<file path="src/rtl/bnn_vote_accum.sv">
// Windowed per-class vote accumulator with argmax/tie resolution behind valid/ready handshakes.
// Optional majority early exit is enabled by defining BNN_VOTE_EARLY_EXIT_EN.
module bnn_vote_accum #(
  parameter int unsigned NUM_CLASSES = 4,
  parameter int unsigned CNT_W       = 8,
  parameter int unsigned WINDOW      = 16
) (
  input  logic                                                   clk,
  input  logic                                                   reset,
  input  logic                                                   start,
  input  logic                                                   in_valid,
  output logic                                                   in_ready,
  input  logic [NUM_CLASSES-1:0]                                 in_class,
  output logic                                                   out_valid,
  input  logic                                                   out_ready,
  output logic [(NUM_CLASSES > 1 ? $clog2(NUM_CLASSES) : 1)-1:0] out_class,
  output logic [CNT_W-1:0]                                       out_count,
  output logic                                                   out_tie,
  output logic                                                   busy
);

  localparam int unsigned CLS_W  = (NUM_CLASSES > 1) ? $clog2(NUM_CLASSES) : 1;
  localparam int unsigned SCNT_W = $clog2(WINDOW + 1);

  typedef enum logic [1:0] {
    S_IDLE,
    S_ACCUM,
    S_RESOLVE,
    S_RESULT
  } state_e;

  state_e                              state_q, state_d;
  logic [NUM_CLASSES-1:0][CNT_W-1:0]   cnt_q, cnt_d;
  logic [SCNT_W-1:0]                   scnt_q, scnt_d;
  logic [SCNT_W-1:0]                   scnt_inc;
  logic                                out_valid_q, out_valid_d;
  logic [CLS_W-1:0]                    out_class_q, out_class_d;
  logic [CNT_W-1:0]                    out_count_q, out_count_d;
  logic                                out_tie_q, out_tie_d;
  logic [CLS_W-1:0]                    best_idx;
  logic [CNT_W-1:0]                    best_cnt;
  logic                                best_tie;
  logic                                hs;
  logic                                window_done;

  assign in_ready = (state_q == S_ACCUM) && !start;
  assign hs       = in_valid && in_ready;
  assign scnt_inc = scnt_q + SCNT_W'(1);

`ifdef BNN_VOTE_EARLY_EXIT_EN
  localparam logic [CNT_W-1:0] THRESH = CNT_W'(WINDOW / 2 + 1);
  logic majority;

  // A class hitting strict majority on this handshake settles the window early.
  always_comb begin
    majority = 1'b0;
    for (int i = 0; i < int'(NUM_CLASSES); i++) begin
      if (in_class[i] && ((cnt_q[i] + CNT_W'(1)) == THRESH)) majority = 1'b1;
    end
  end

  assign window_done = (scnt_inc == SCNT_W'(WINDOW)) || majority;
`else
  assign window_done = (scnt_inc == SCNT_W'(WINDOW));
`endif

  // Argmax with lowest index winning equal counts; tie flags any other class at the max.
  always_comb begin
    best_idx = '0;
    best_cnt = cnt_q[0];
    for (int i = 1; i < int'(NUM_CLASSES); i++) begin
      if (cnt_q[i] > best_cnt) begin
        best_idx = CLS_W'(i);
        best_cnt = cnt_q[i];
      end
    end
    best_tie = 1'b0;
    for (int i = 0; i < int'(NUM_CLASSES); i++) begin
      if ((CLS_W'(i) != best_idx) && (cnt_q[i] == best_cnt)) best_tie = 1'b1;
    end
  end

  always_comb begin
    state_d     = state_q;
    cnt_d       = cnt_q;
    scnt_d      = scnt_q;
    out_valid_d = out_valid_q;
    out_class_d = out_class_q;
    out_count_d = out_count_q;
    out_tie_d   = out_tie_q;
    unique case (state_q)
      S_IDLE: begin
        if (start) begin
          state_d = S_ACCUM;
          cnt_d   = '0;
          scnt_d  = '0;
        end
      end
      S_ACCUM: begin
        if (start) begin
          cnt_d  = '0;
          scnt_d = '0;
        end else if (hs) begin
          for (int i = 0; i < int'(NUM_CLASSES); i++) begin
            cnt_d[i] = cnt_q[i] + CNT_W'(in_class[i]);
          end
          scnt_d = scnt_inc;
          if (window_done) state_d = S_RESOLVE;
        end
      end
      S_RESOLVE: begin
        out_valid_d = 1'b1;
        out_class_d = best_idx;
        out_count_d = best_cnt;
        out_tie_d   = best_tie;
        state_d     = S_RESULT;
      end
      S_RESULT: begin
        if (out_ready) begin
          out_valid_d = 1'b0;
          state_d     = S_IDLE;
        end
      end
      default: state_d = S_IDLE;
    endcase
  end

  always_ff @(posedge clk or posedge reset) begin
    if (reset) begin
      state_q     <= S_IDLE;
      cnt_q       <= '0;
      scnt_q      <= '0;
      out_valid_q <= 1'b0;
      out_class_q <= '0;
      out_count_q <= '0;
      out_tie_q   <= 1'b0;
    end else begin
      state_q     <= state_d;
      cnt_q       <= cnt_d;
      scnt_q      <= scnt_d;
      out_valid_q <= out_valid_d;
      out_class_q <= out_class_d;
      out_count_q <= out_count_d;
      out_tie_q   <= out_tie_d;
    end
  end

  assign out_valid = out_valid_q;
  assign out_class = out_class_q;
  assign out_count = out_count_q;
  assign out_tie   = out_tie_q;
  assign busy      = (state_q != S_IDLE);

endmodule

</file>
<file path="config.mk">
export PLATFORM = asap7
export DESIGN_NAME = bnn_vote_accum
export DESIGN_NICKNAME = d
export VERILOG_FILES = /design/src/rtl/bnn_vote_accum.sv
export SDC_FILE = /design/constraint.sdc
export NUM_CORES = 1
export LEC_CHECK = 0
export BUFFER_PORTS_ARGS = -buffer_cell BUFx4_ASAP7_75t_R
export CAP_MARGIN = 20
export CORE_MARGIN = 1
export CORE_UTILIZATION = 57
export CORNER = BC
export CTS_BUF_LIST = BUFx8_ASAP7_75t_R BUFx16f_ASAP7_75t_R
export CTS_CLUSTER_DIAMETER = 40
export DETAILED_ROUTE_END_ITERATION = 16
export PLACE_DENSITY = 0.8
export SETUP_SLACK_MARGIN = 5.0
export SYNTH_ARGS = -nofsm -noshare
export SYNTH_HDL_FRONTEND = slang
export SYNTH_SLANG_ARGS = --single-unit
</file>
<file path="constraint.sdc">
# times in ps, capacitances in fF
create_clock -name clk -period 530 [get_ports clk]
set_clock_uncertainty 10 [all_clocks]
set_input_delay 159 -clock clk [delete_from_list [all_inputs] [get_ports clk]]
set_output_delay 159 -clock clk [all_outputs]
set_load 2 [all_outputs]
</file>
* Word-level counts from Yosys, hierarchy flattened
Cells that the tools add are included.
Storage, ports and cells: bits of input ports 9, word-level logic and storage cells 76, output and inout port bits 14, bits in registers 51
Cells by class: equal/unequal tests 17, add/sub/neg operators 5, mux-type cells 26, reduce and logical (&&, ||, !) cells 15, $lt $le $gt $ge 3
Operator list (count):
- $mux W32 | 3
- $pmux W32 S2 | 1
- $add A8 B1 Y8 | 4
- $eq A8 B8 Y1 | 4
- $gt A8 B8 Y1 | 3
- $mux W8 | 3
- $mux W5 | 3
- $mux W2 | 7
- $ne A2 B2 Y1 const B | 5
- $pmux W5 S2 | 1
- $pmux W2 S4 | 1
- $reduce_bool A2 Y1 | 4
- $logic_and A1 B1 Y1 | 6
- $mux W1 | 6
- $add A5 B1 Y5 const B | 1
- $eq A5 B5 Y1 const B | 1
- $reduce_and A5 Y1 | 1
- $eq A2 B2 Y1 const B | 2
- $ne A2 B2 Y1 const A | 2
- $ne A3 B3 Y1 const B | 1
- $reduce_and A3 Y1 | 1
- $eq A2 B1 Y1 const B | 1
- $logic_not A2 Y1 | 1
- $ne A1 B2 Y1 const A | 1
- other kinds (3) | 3

* Longest topological paths before layout
Gate-level depths: netlist of run 1.
word-level depth 12, mapped depth 23, depth with buffers taken out 18

* Worst setup path after synthesis of run 1
No wires, ideal clock.
path kind flip-flop to flip-flop, start point register cnt_q[13] (netlist name), end point register out_tie_q, in the netlist out_tie, cell stages (with the launch flop) 20, setup slack -4.0 ps, period minus slack after synthesis 534.0 ps, library setup time 14.7 ps, arrival 509.3 ps, data required time 505.3 ps, buffers on the path 2, path through DFFASRHQNx1 -> INVx1 -> AO22x1 -> AOI22x1 -> OR3x1 -> OA211x2 -> AO21x1 -> AO21x2 -> OR4x2 -> OA211x2 -> AO21x1 -> BUFx6f -> OA22x2 -> AND5x1 -> AOI211x1 -> BUFx3 -> AO21x1 -> AND5x1 -> AND4x1 -> OA31x2
Between the ends: longest elaborated chain between the ends 12, elaborated cells between the ends (all ways) 25, those cells by class order compare (3); eq/ne (7); mux (10); reduce/logical (5)
Ends and longest elaborated chain:
- start: declaration | RTL line 33 | logic [NUM_CLASSES-1:0][CNT_W-1:0] cnt_q, cnt_d;
- start signal: assignment | RTL line 139 | cnt_q <= cnt_d;
- $gt A8 B8 Y1 | RTL line 72 | if (cnt_q[i] > best_cnt) begin
- $mux W8 | RTL line 72
- $gt A8 B8 Y1 | RTL line 72
- $mux W8 | RTL line 72
- $gt A8 B8 Y1 | RTL line 72
- $mux W8 or $mux W2 (tied branches) | RTL line 72
- $eq A8 B8 Y1 or $reduce_bool A2 Y1 (tied branches) | RTL line 79 | if ((CLS_W'(i) != best_idx) && (cnt_q[i] == best_cnt)) best_tie = 1'b1;
- $logic_and A1 B1 Y1 | RTL line 79
- $mux W1 (3 in a row) | RTL line 79
- $mux W1 * | RTL line 79
- end signal: assignment | RTL line 144 | out_tie_q <= out_tie_d;
- end: declaration | RTL line 39 | logic out_tie_q, out_tie_d;
Mark *: on every way between the ends. The rest lies on a longest branch, timed or not. A chain may end at the register's enable or synchronous reset.

* Worst setup path in the final report of run 1
start point register cnt_q[12] (netlist name), end point register out_tie_q, in the netlist out_tie
The elaborated chain is that of the path after synthesis.

==> results of run 1 <==
-- repair_timing --
item                       in CTS  in global routing
cloned                          1                  0
hold endpoints to repair        0                  0
pin swaps                      23                 24
gates resized for setup         9                  4
setup endpoints to repair       1                  1
setup buffers                   8                  4
-- sequential cells by signal, indices dropped and copies added (netlist names) --
name	cells
cnt_q	32
out_class	2
out_count	8
out_tie	1
out_valid	1
scnt_q	5
state_q	2
-- per-layer routing --
layer | GRT usage, % | vias to the layer above | routed length [µm]
M4 | 1.64 | 22 | 134
M6 | 0 | 0 | 0
M5 | 1.85 | 0 | 21
M7 | 0 | - | 0
M2 | 23.3 | 2891 | 495
M3 | 23.7 | 268 | 769
M1 | - | 1988 | -
-- area by class of cell --
class / instances / area (µm²)
multi-input combinational: 379 / 42.4
fill: 617 / 35.1
sequential: 51 / 19.3
timing repair buffer: 91 / 8.89
inverter: 53 / 2.36
tap: 78 / 2.27
tie: 51 / 2.23
clock buffer: 5 / 0.875
clock inverter: 3 / 0.233
-- per-stage QoR --
| step | TNS (ps) | std cells | utilization, % | power, mW | setup WS [ps] |
|---|---|---|---|---|---|
| final | -2.79 | 711 | 69.1 | 0.547 | -2.79 |
| after global routing | -6.81 | 711 | 69.1 | 0.563 | -6.81 |
| after CTS | 0 | 707 | 68.7 | 0.541 | 3.14 |
| after detailed placement | -6.16 | 690 | 66.8 | 0.431 | -6.16 |
| after global placement | 0 | 690 | 66.8 | 0.425 | 0.361 |
| after floorplan | 0 | 571 | - | 0.383 | 3.35 |
-- Yosys cell counts, types with 3 or more instances --
cell and number:
OR2x2 11, AOI21x1 6, AOI211x1 6, MAJx2 5, DFFASRHQNx1 51, NOR3x1 3, AO22x1 9, AND3x1 36
AND2x2 39, AO32x1 5, NAND2x1 36, OAI21x1 19, INVx1 53, OR3x4 3, AO21x2 6, OA21x2 12
OR4x1 7, OA211x2 15, OR3x1 29, AOI22x1 5, XOR2x2 7, NAND3x1 7, XNOR2x2 25, AO221x1 4
BUFx2 22, AND4x1 8, BUFx6f 7, BUFx3 4, BUFx4f 4, AO21x1 39, AO211x2 4, NOR2x1 13
-- cells by family after synthesis --
family                   Yosys count  synth area share (%)
AO/OA/AOI/OAI                    142                  25.6
adder cells (fa/ha/maj)            5                 0.976
other                              1                0.0651
XOR/XNOR                          34                  8.16
buffers and inverters             91                  8.74
flip-flops                        51                  28.8
AND/OR/NAND/NOR                  197                  27.7
-- where the power goes --
group	switching [mW]	total, mW	internal, mW
registers	0.00788	0.0994	0.0915
clock network	0.0511	0.0970	0.0459
logic	0.172	0.351	0.179
-- layout by cell type, fill, tap and decap left out, types with 3 or more instances in the layout --
master,n
OR3x1,28
BUFx8,5
INVx2,4
OA211x2,15
AO22x1,6
XOR2x2,7
AOI211x1,6
OR3x4,3
AOI21x1,6
AOI22x1,6
AO22x2,3
BUFx3,58
MAJx2,5
NOR2x1,13
NAND3x1,7
OAI21x1,19
BUFx6f,10
AO32x1,5
OA21x2,12
TIEHIx1,51
AO21x1,35
AND4x1,7
NOR3x1,3
OR2x2,11
AO221x1,4
AO211x2,4
AO21x2,10
AND2x2,39
BUFx4,22
INVx1,50
OR4x1,7
AND3x1,36
NAND2x1,36
DFFASRHQNx1,51
XNOR2x2,25
-- tightest hold or removal path: stages, from the launching register on --
cell and delay (ps):
DFFASRHQNx1 42, AO21x1 12, NAND2x1 5
-- how the worst max path moves through the flow --
| stage | from | endpoint | slack, ps | depth (start not counted) |
|---|---|---|---|---|
| 6_report | cnt_q[12] | out_tie | -3 | 20 |
| 5_1_grt | cnt_q[15] | out_tie | -7 | 21 |
| 4_1_cts | cnt_q[5] | out_tie | 3 | 19 |
| 3_5_place_dp | cnt_q[15] | out_tie | -6 | 21 |
| 3_3_place_gp | cnt_q[15] | out_tie | 0.4 | 21 |
| 2_1_floorplan | cnt_q[13] | out_tie | 3 | 19 |
==> impl_metrics.py, run 1 <==
metrics = {
    "critical_path": {
        "crit_arrival_ps": 548,
        "r2r-end": "out_tie",
        "crit_family": "compound AO/OA/AOI/OAI gates",
        "critPathBufInv": 2,
        "slowest_stage": "DFFASRHQNx1",
        "critPathLaunchType": "register",
        "reg2reg_setup_slack_ps": -3,
        "r2r_start": "cnt_q[12]",
        "crit_path_end_kind": "register",
        "rr_worst_depth": 20,
        "crit_chain": "XOR2x2 > OR4x1 > OR3x1 > AO21x1 > OA211x2 > AO21x1 > AO21x2 > BUFx3 > AO211x2 > AO21x2 > AO21x2 > OA22x2 > AND5x2 > AOI211x1 > BUFx3 > OA211x2 > OA211x2 > AND5x1 > AND4x1 > OA31x2",
        "required_ps": 545,
        "cpPeakStageDelay_ps": 50,
        "critPathKind": "register to register",
        "path_max_fanout": 6,
    },
    "route": {
        "drt-vias-per-instance": 7.27,
        "drt-wirelength-per-cell_um": 2.00,
        "ant_nets": 0,
        "wirelength_um": 1420,
        "num_vias": 5169,
        "drt_first_iter_violations": 100,
        "first_pass_iters": 4,
        "route.detailed.drc": 0,
    },
    "hold_path": {
        "min_to": "out_valid",
        "worstHoldPathCells": 2,
        "hold_start": "out_valid",
        "hold_class": "register to register",
    },
    "final_layout": {
        "areaGrowthSynthToFinish_pct": 17.0,
        "diodes": 0,
        "design_area_um2": 78.6,
        "fin_nets": 641,
        "drive_gt1_share_pct": 39.8,
    },
    "sta": {
        "fin_ws_ps": -2.79,
        "finalWorstPathRequiredPeriod_ps": 533,
        "slew_viol_final": 0,
        "hold_viol": 0,
        "setup_violations": 1,
        "rsz0062_at_grt": "yes",
        "whs_ps": 36.5,
        "slew_headroom_pct": 38.7,
        "fmax_ghz": 1.88,
        "min_period_over_period_pct": 101,
        "tightest_slew_ps": 196,
    },
    "synth": {
        "avgSynthCellArea_um2": 0.129,
        "yosysWarnings": 1,
        "netlist_area_um2": 67.2,
        "ys_types": 46,
        "ys_seq_area_share_pct": 28.8,
        "ys_top_cells_by_area": "DFFASRHQNx1 (29%), XNOR2x2 (6.0%), AND2x2 (5.1%)",
        "async_reset_ff_share_pct": 100,
        "synth-main-ff-cell": "DFFASRHQNx1",
        "yosysTopAreaCell": "DFFASRHQNx1",
        "synth_seq_cells": 51,
        "syn_inst": 521,
        "synth_top_area_share_pct": 28.8,
    },
    "run": {
        "cap_viol_max_count": 0,
    },
    "cts": {
        "clock_sinks": 51,
        "clk_latency_ps": 38,
        "ctsHoldBuffers": 0,
        "cts_buffers": 5,
        "htreeDepth": 2,
        "root_buffer": "BUFx8",
        "clkTransAtPathRegs_ps": 18,
        "clockBufferDepth": 2,
        "cts_tree": "built",
    },
    "run_status": {
        "outcome": "finished, violations left",
        "violations": "negative setup slack",
    },
    "place": {
        "dp.final_hpwl_um": 1130,
        "port_buffers": 22,
        "place_area_um2": 76.0,
        "globalplace.congestion": 0.639,
    },
    "die": {
        "dieWidth_um": 12.9,
        "die_area_um2": 165,
        "row_count": 39,
        "die_h_um": 12.9,
        "coreArea_um2": 114,
        "initial_core_util_pct": 59.1,
        "ios": 23,
    },
    "pwr": {
        "p_leak_nw": 51.6,
        "pwr_density_cell_nw_per_um2": 6960,
        "vdd_drop_max_uv": 4520,
    },
    "global_route": {
        "grt_max_degree": 37,
        "overflow": 0,
        "grt_usage_pct": 10.5,
        "first_global_vias": 4811,
        "grt_pass1_wl_um": 2270,
    },
}
Power figures use the tool's default switching activity.
==> inputs of run 2 (changes only) <==
--- a/config.mk
+++ b/config.mk
@@ -5,6 +5,7 @@
 export SDC_FILE = /design/constraint.sdc
 export NUM_CORES = 1
 export LEC_CHECK = 0
+export ABC_AREA = 1
 export BUFFER_PORTS_ARGS = -buffer_cell BUFx4_ASAP7_75t_R
 export CAP_MARGIN = 20
 export CORE_MARGIN = 1
@@ -13,7 +14,7 @@
 export CTS_BUF_LIST = BUFx8_ASAP7_75t_R BUFx16f_ASAP7_75t_R
 export CTS_CLUSTER_DIAMETER = 40
 export DETAILED_ROUTE_END_ITERATION = 16
-export PLACE_DENSITY = 0.8
+export PLACE_DENSITY = 0.79
 export SETUP_SLACK_MARGIN = 5.0
 export SYNTH_ARGS = -nofsm -noshare
 export SYNTH_HDL_FRONTEND = slang
==> impl_metrics.py, run 2 <==
metrics = {
    "critical_path": {
        "crit_path_end_kind": "register",
        "critPathLaunchType": "register",
        "path_max_fanout": 9,
        "crit_arrival_ps": 532,
        "required_ps": 545,
        "critPathKind": "register to register",
    },
    "sta": {
        "rsz0062_at_grt": "yes",
        "finalWorstPathRequiredPeriod_ps": 517,
        "setup_tns_ps": 0,
        "tightest_slew_ps": 166,
        "min_period_over_period_pct": 97.5,
        "slew_viol_final": 0,
        "fmax_ghz": 1.93,
        "setup_violations": 0,
        "slew_headroom_pct": 48.3,
        "hold_viol": 0,
    },
    "place": {
        "dp.final_hpwl_um": 1310,
        "port_buffers": 22,
        "globalplace.congestion": 0.599,
        "place_area_um2": 86.4,
    },
    "pwr": {
        "vdd_drop_max_uv": 9930,
        "p_total_mw": 2.01,
        "intPower_mw": 0.866,
        "p_sw_mw": 1.15,
        "p_clk_share_pct": 5.1,
        "power_frac_seq_pct": 7.7,
        "switching_share_pct": 56.9,
        "p_comb_share_pct": 87.2,
        "p_leak_nw": 58.0,
        "pwr_density_cell_nw_per_um2": 21900,
    },
    "final_layout": {
        "fill_cells": 683,
        "multi_input_area_um2": 53.8,
        "seq_area_um2": 19.3,
        "drive_gt1_share_pct": 25.4,
        "fin_nets": 784,
        "top_register": "cnt_q",
        "areaGrowthSynthToFinish_pct": 16.2,
        "final_cell_mix": "NOR2x1 (88), INVx1 (78), NAND2x1 (73)",
        "design_area_um2": 91.8,
        "largest_register_ffs": 32,
        "final_common_cell": "NOR2x1",
        "diodes": 0,
    },
    "global_route": {
        "overflow": 0,
        "grt_max_degree": 28,
        "grt_pass1_wl_um": 2640,
        "grt_usage_pct": 10.6,
        "first_global_vias": 5541,
    },
    "synth": {
        "synthTopCellsByCount": "NOR2x1 (89), INVx1 (81), NAND2x1 (80)",
        "avgSynthCellArea_um2": 0.120,
        "async_reset_ff_share_pct": 100,
        "syn_inst": 659,
        "synth-main-ff-cell": "DFFASRHQNx1",
        "ys_top_cells_by_area": "DFFASRHQNx1 (24%), AOI21x1 (9.9%), NOR2x1 (9.9%)",
        "ys_types": 34,
        "synth_top_area_share_pct": 24.5,
        "yosysTopAreaCell": "DFFASRHQNx1",
        "netlist_area_um2": 79.0,
        "ys_seq_area_share_pct": 24.5,
        "synth_seq_cells": 51,
        "synth.most_common_cell": "NOR2x1",
        "yosysWarnings": 1,
    },
    "cts": {
        "ctsHoldBuffers": 0,
        "cts_buffers": 5,
        "clock_sinks": 51,
        "htreeDepth": 2,
        "clk_latency_ps": 40,
        "clkTransAtPathRegs_ps": 16,
        "clockBufferDepth": 2,
        "cts_tree": "built",
        "root_buffer": "BUFx8",
    },
    "die": {
        "die_area_um2": 190,
        "initial_core_util_pct": 58.1,
        "ios": 23,
        "row_count": 43,
        "die_h_um": 13.8,
        "dieWidth_um": 13.8,
        "coreArea_um2": 136,
    },
    "hold_path": {
        "hold_class": "register to register",
    },
    "run": {
        "cap_viol_max_count": 0,
    },
    "route": {
        "route.detailed.drc": 0,
        "drt-vias-per-instance": 6.99,
        "drt-wirelength-per-cell_um": 1.94,
        "first_pass_iters": 4,
        "ant_nets": 0,
        "drt_first_iter_violations": 85,
        "wirelength_um": 1680,
        "num_vias": 6029,
    },
    "run_status": {
        "outcome": "finished clean",
    },
}
-- run 2: changes by cell type in the layout (fill, tap and decap cells not counted), sizes merged, moves of 12 or more --
cell | before | now
AND2 | 39 | 11
AO21 | 45 | 33
AOI21 | 6 | 67
INV | 56 | 92
NAND2 | 36 | 100
NAND3 | 7 | 29
NOR2 | 13 | 95
OA211 | 15 | 1
OAI21 | 19 | 54
OR3 | 33 | 0
XNOR2 | 25 | 4
-- run 2: area by class of cell --
type	instances	area share, %
repair buffers	88	9.44
tie cells	51	2.43
inverters	89	4.43
clock inverters	3	0.302
multi-input cells	489	58.6
well taps	86	2.73
clock buffers	5	0.953
flip-flops and latches	51	21.1
-- run 2: worst paths after layout --
check,cells past startpoint,start,slack [ps],to
min reg2reg,2,out_valid,37,out_valid
max,27,cnt_q[14],13,out_tie
max in group asynchronous,3,reset,278,cnt_q[29]
min,2,out_valid,37,out_valid
min in group asynchronous,2,reset,152,out_valid
max reg2reg,27,cnt_q[14],13,out_tie
-- run 2: cell families after synthesis --
family                    count (synthesis)  synth area share [%]
other                                     1                0.0554
DFF                                      51                  24.5
xor gates and xnor gates                 20                  4.15
buffers and inverters                   119                  8.78
and+or+nand+nor                         286                  37.2
AOI/OAI and AO/OA                       182                  25.4
-- run 2: what timing repair did --
action | CTS | global route
cloned | 0 | 2
pin swaps | 2 | 19
gates resized for setup | 0 | 16
endpoints found under the setup margin | 1 | 1
setup buffers | 8 | 24
-- run 2: stage by stage --
stage               hold slack [ps]  util, %  setup slack, ps  std cells
global route                   39.2     67.5            -3.17        862
finish                         37.3     67.5             13.2        862
global placement               36.7     63.5             3.21        820
detailed placement             37.1     63.5            -4.61        820
CTS                            37.6     64.9             6.29        836
floorplan                      35.4        -             5.37        709
-- run 2: critical path, stage by stage, from the launching register on --
cell         delay (ps)
DFFASRHQNx1          54
XOR2x2               30
NOR2x1               13
NAND3x1              20
NOR2x1               15
OAI21x1              12
BUFx6f               20
NAND2x2              11
AOI21x1              18
NOR2x1               16
OAI21x1              10
NOR2x2               16
NAND2x2              18
INVx3                14
NOR2x2               22
NAND2x2              11
NAND2x2              12
XOR2x2               29
NAND2x1              11
NOR2x2               14
NAND2x2              18
NAND3x1              24
NAND2x1              14
XOR2x2               27
NAND2x1               7
NOR2x1                8
NAND2x1               8
AOI21x1               8
-- run 2: power by group through the flow --
stage,Sequential (mW),Clock (mW),Combinational [mW]
3_3_place_gp,0.158,0,1.51
4_1_cts,0.155,0.103,1.56
3_5_place_dp,0.158,0,1.53
5_1_grt,0.157,0.107,1.81
2_1_floorplan,0.150,0,1.36
6_report,0.155,0.102,1.75
-- run 2: routing by layer --
| layer | track usage (%) | up-vias | wire (µm) |
|---|---|---|---|
| M1 | - | 2303 | - |
| M2 | 23.5 | 3309 | 549 |
| M3 | 23.4 | 365 | 910 |
| M4 | 1.95 | 52 | 175 |
| M5 | 2.12 | 0 | 41 |
| M6 | 0 | 0 | 0 |
| M7 | 0 | - | 0 |
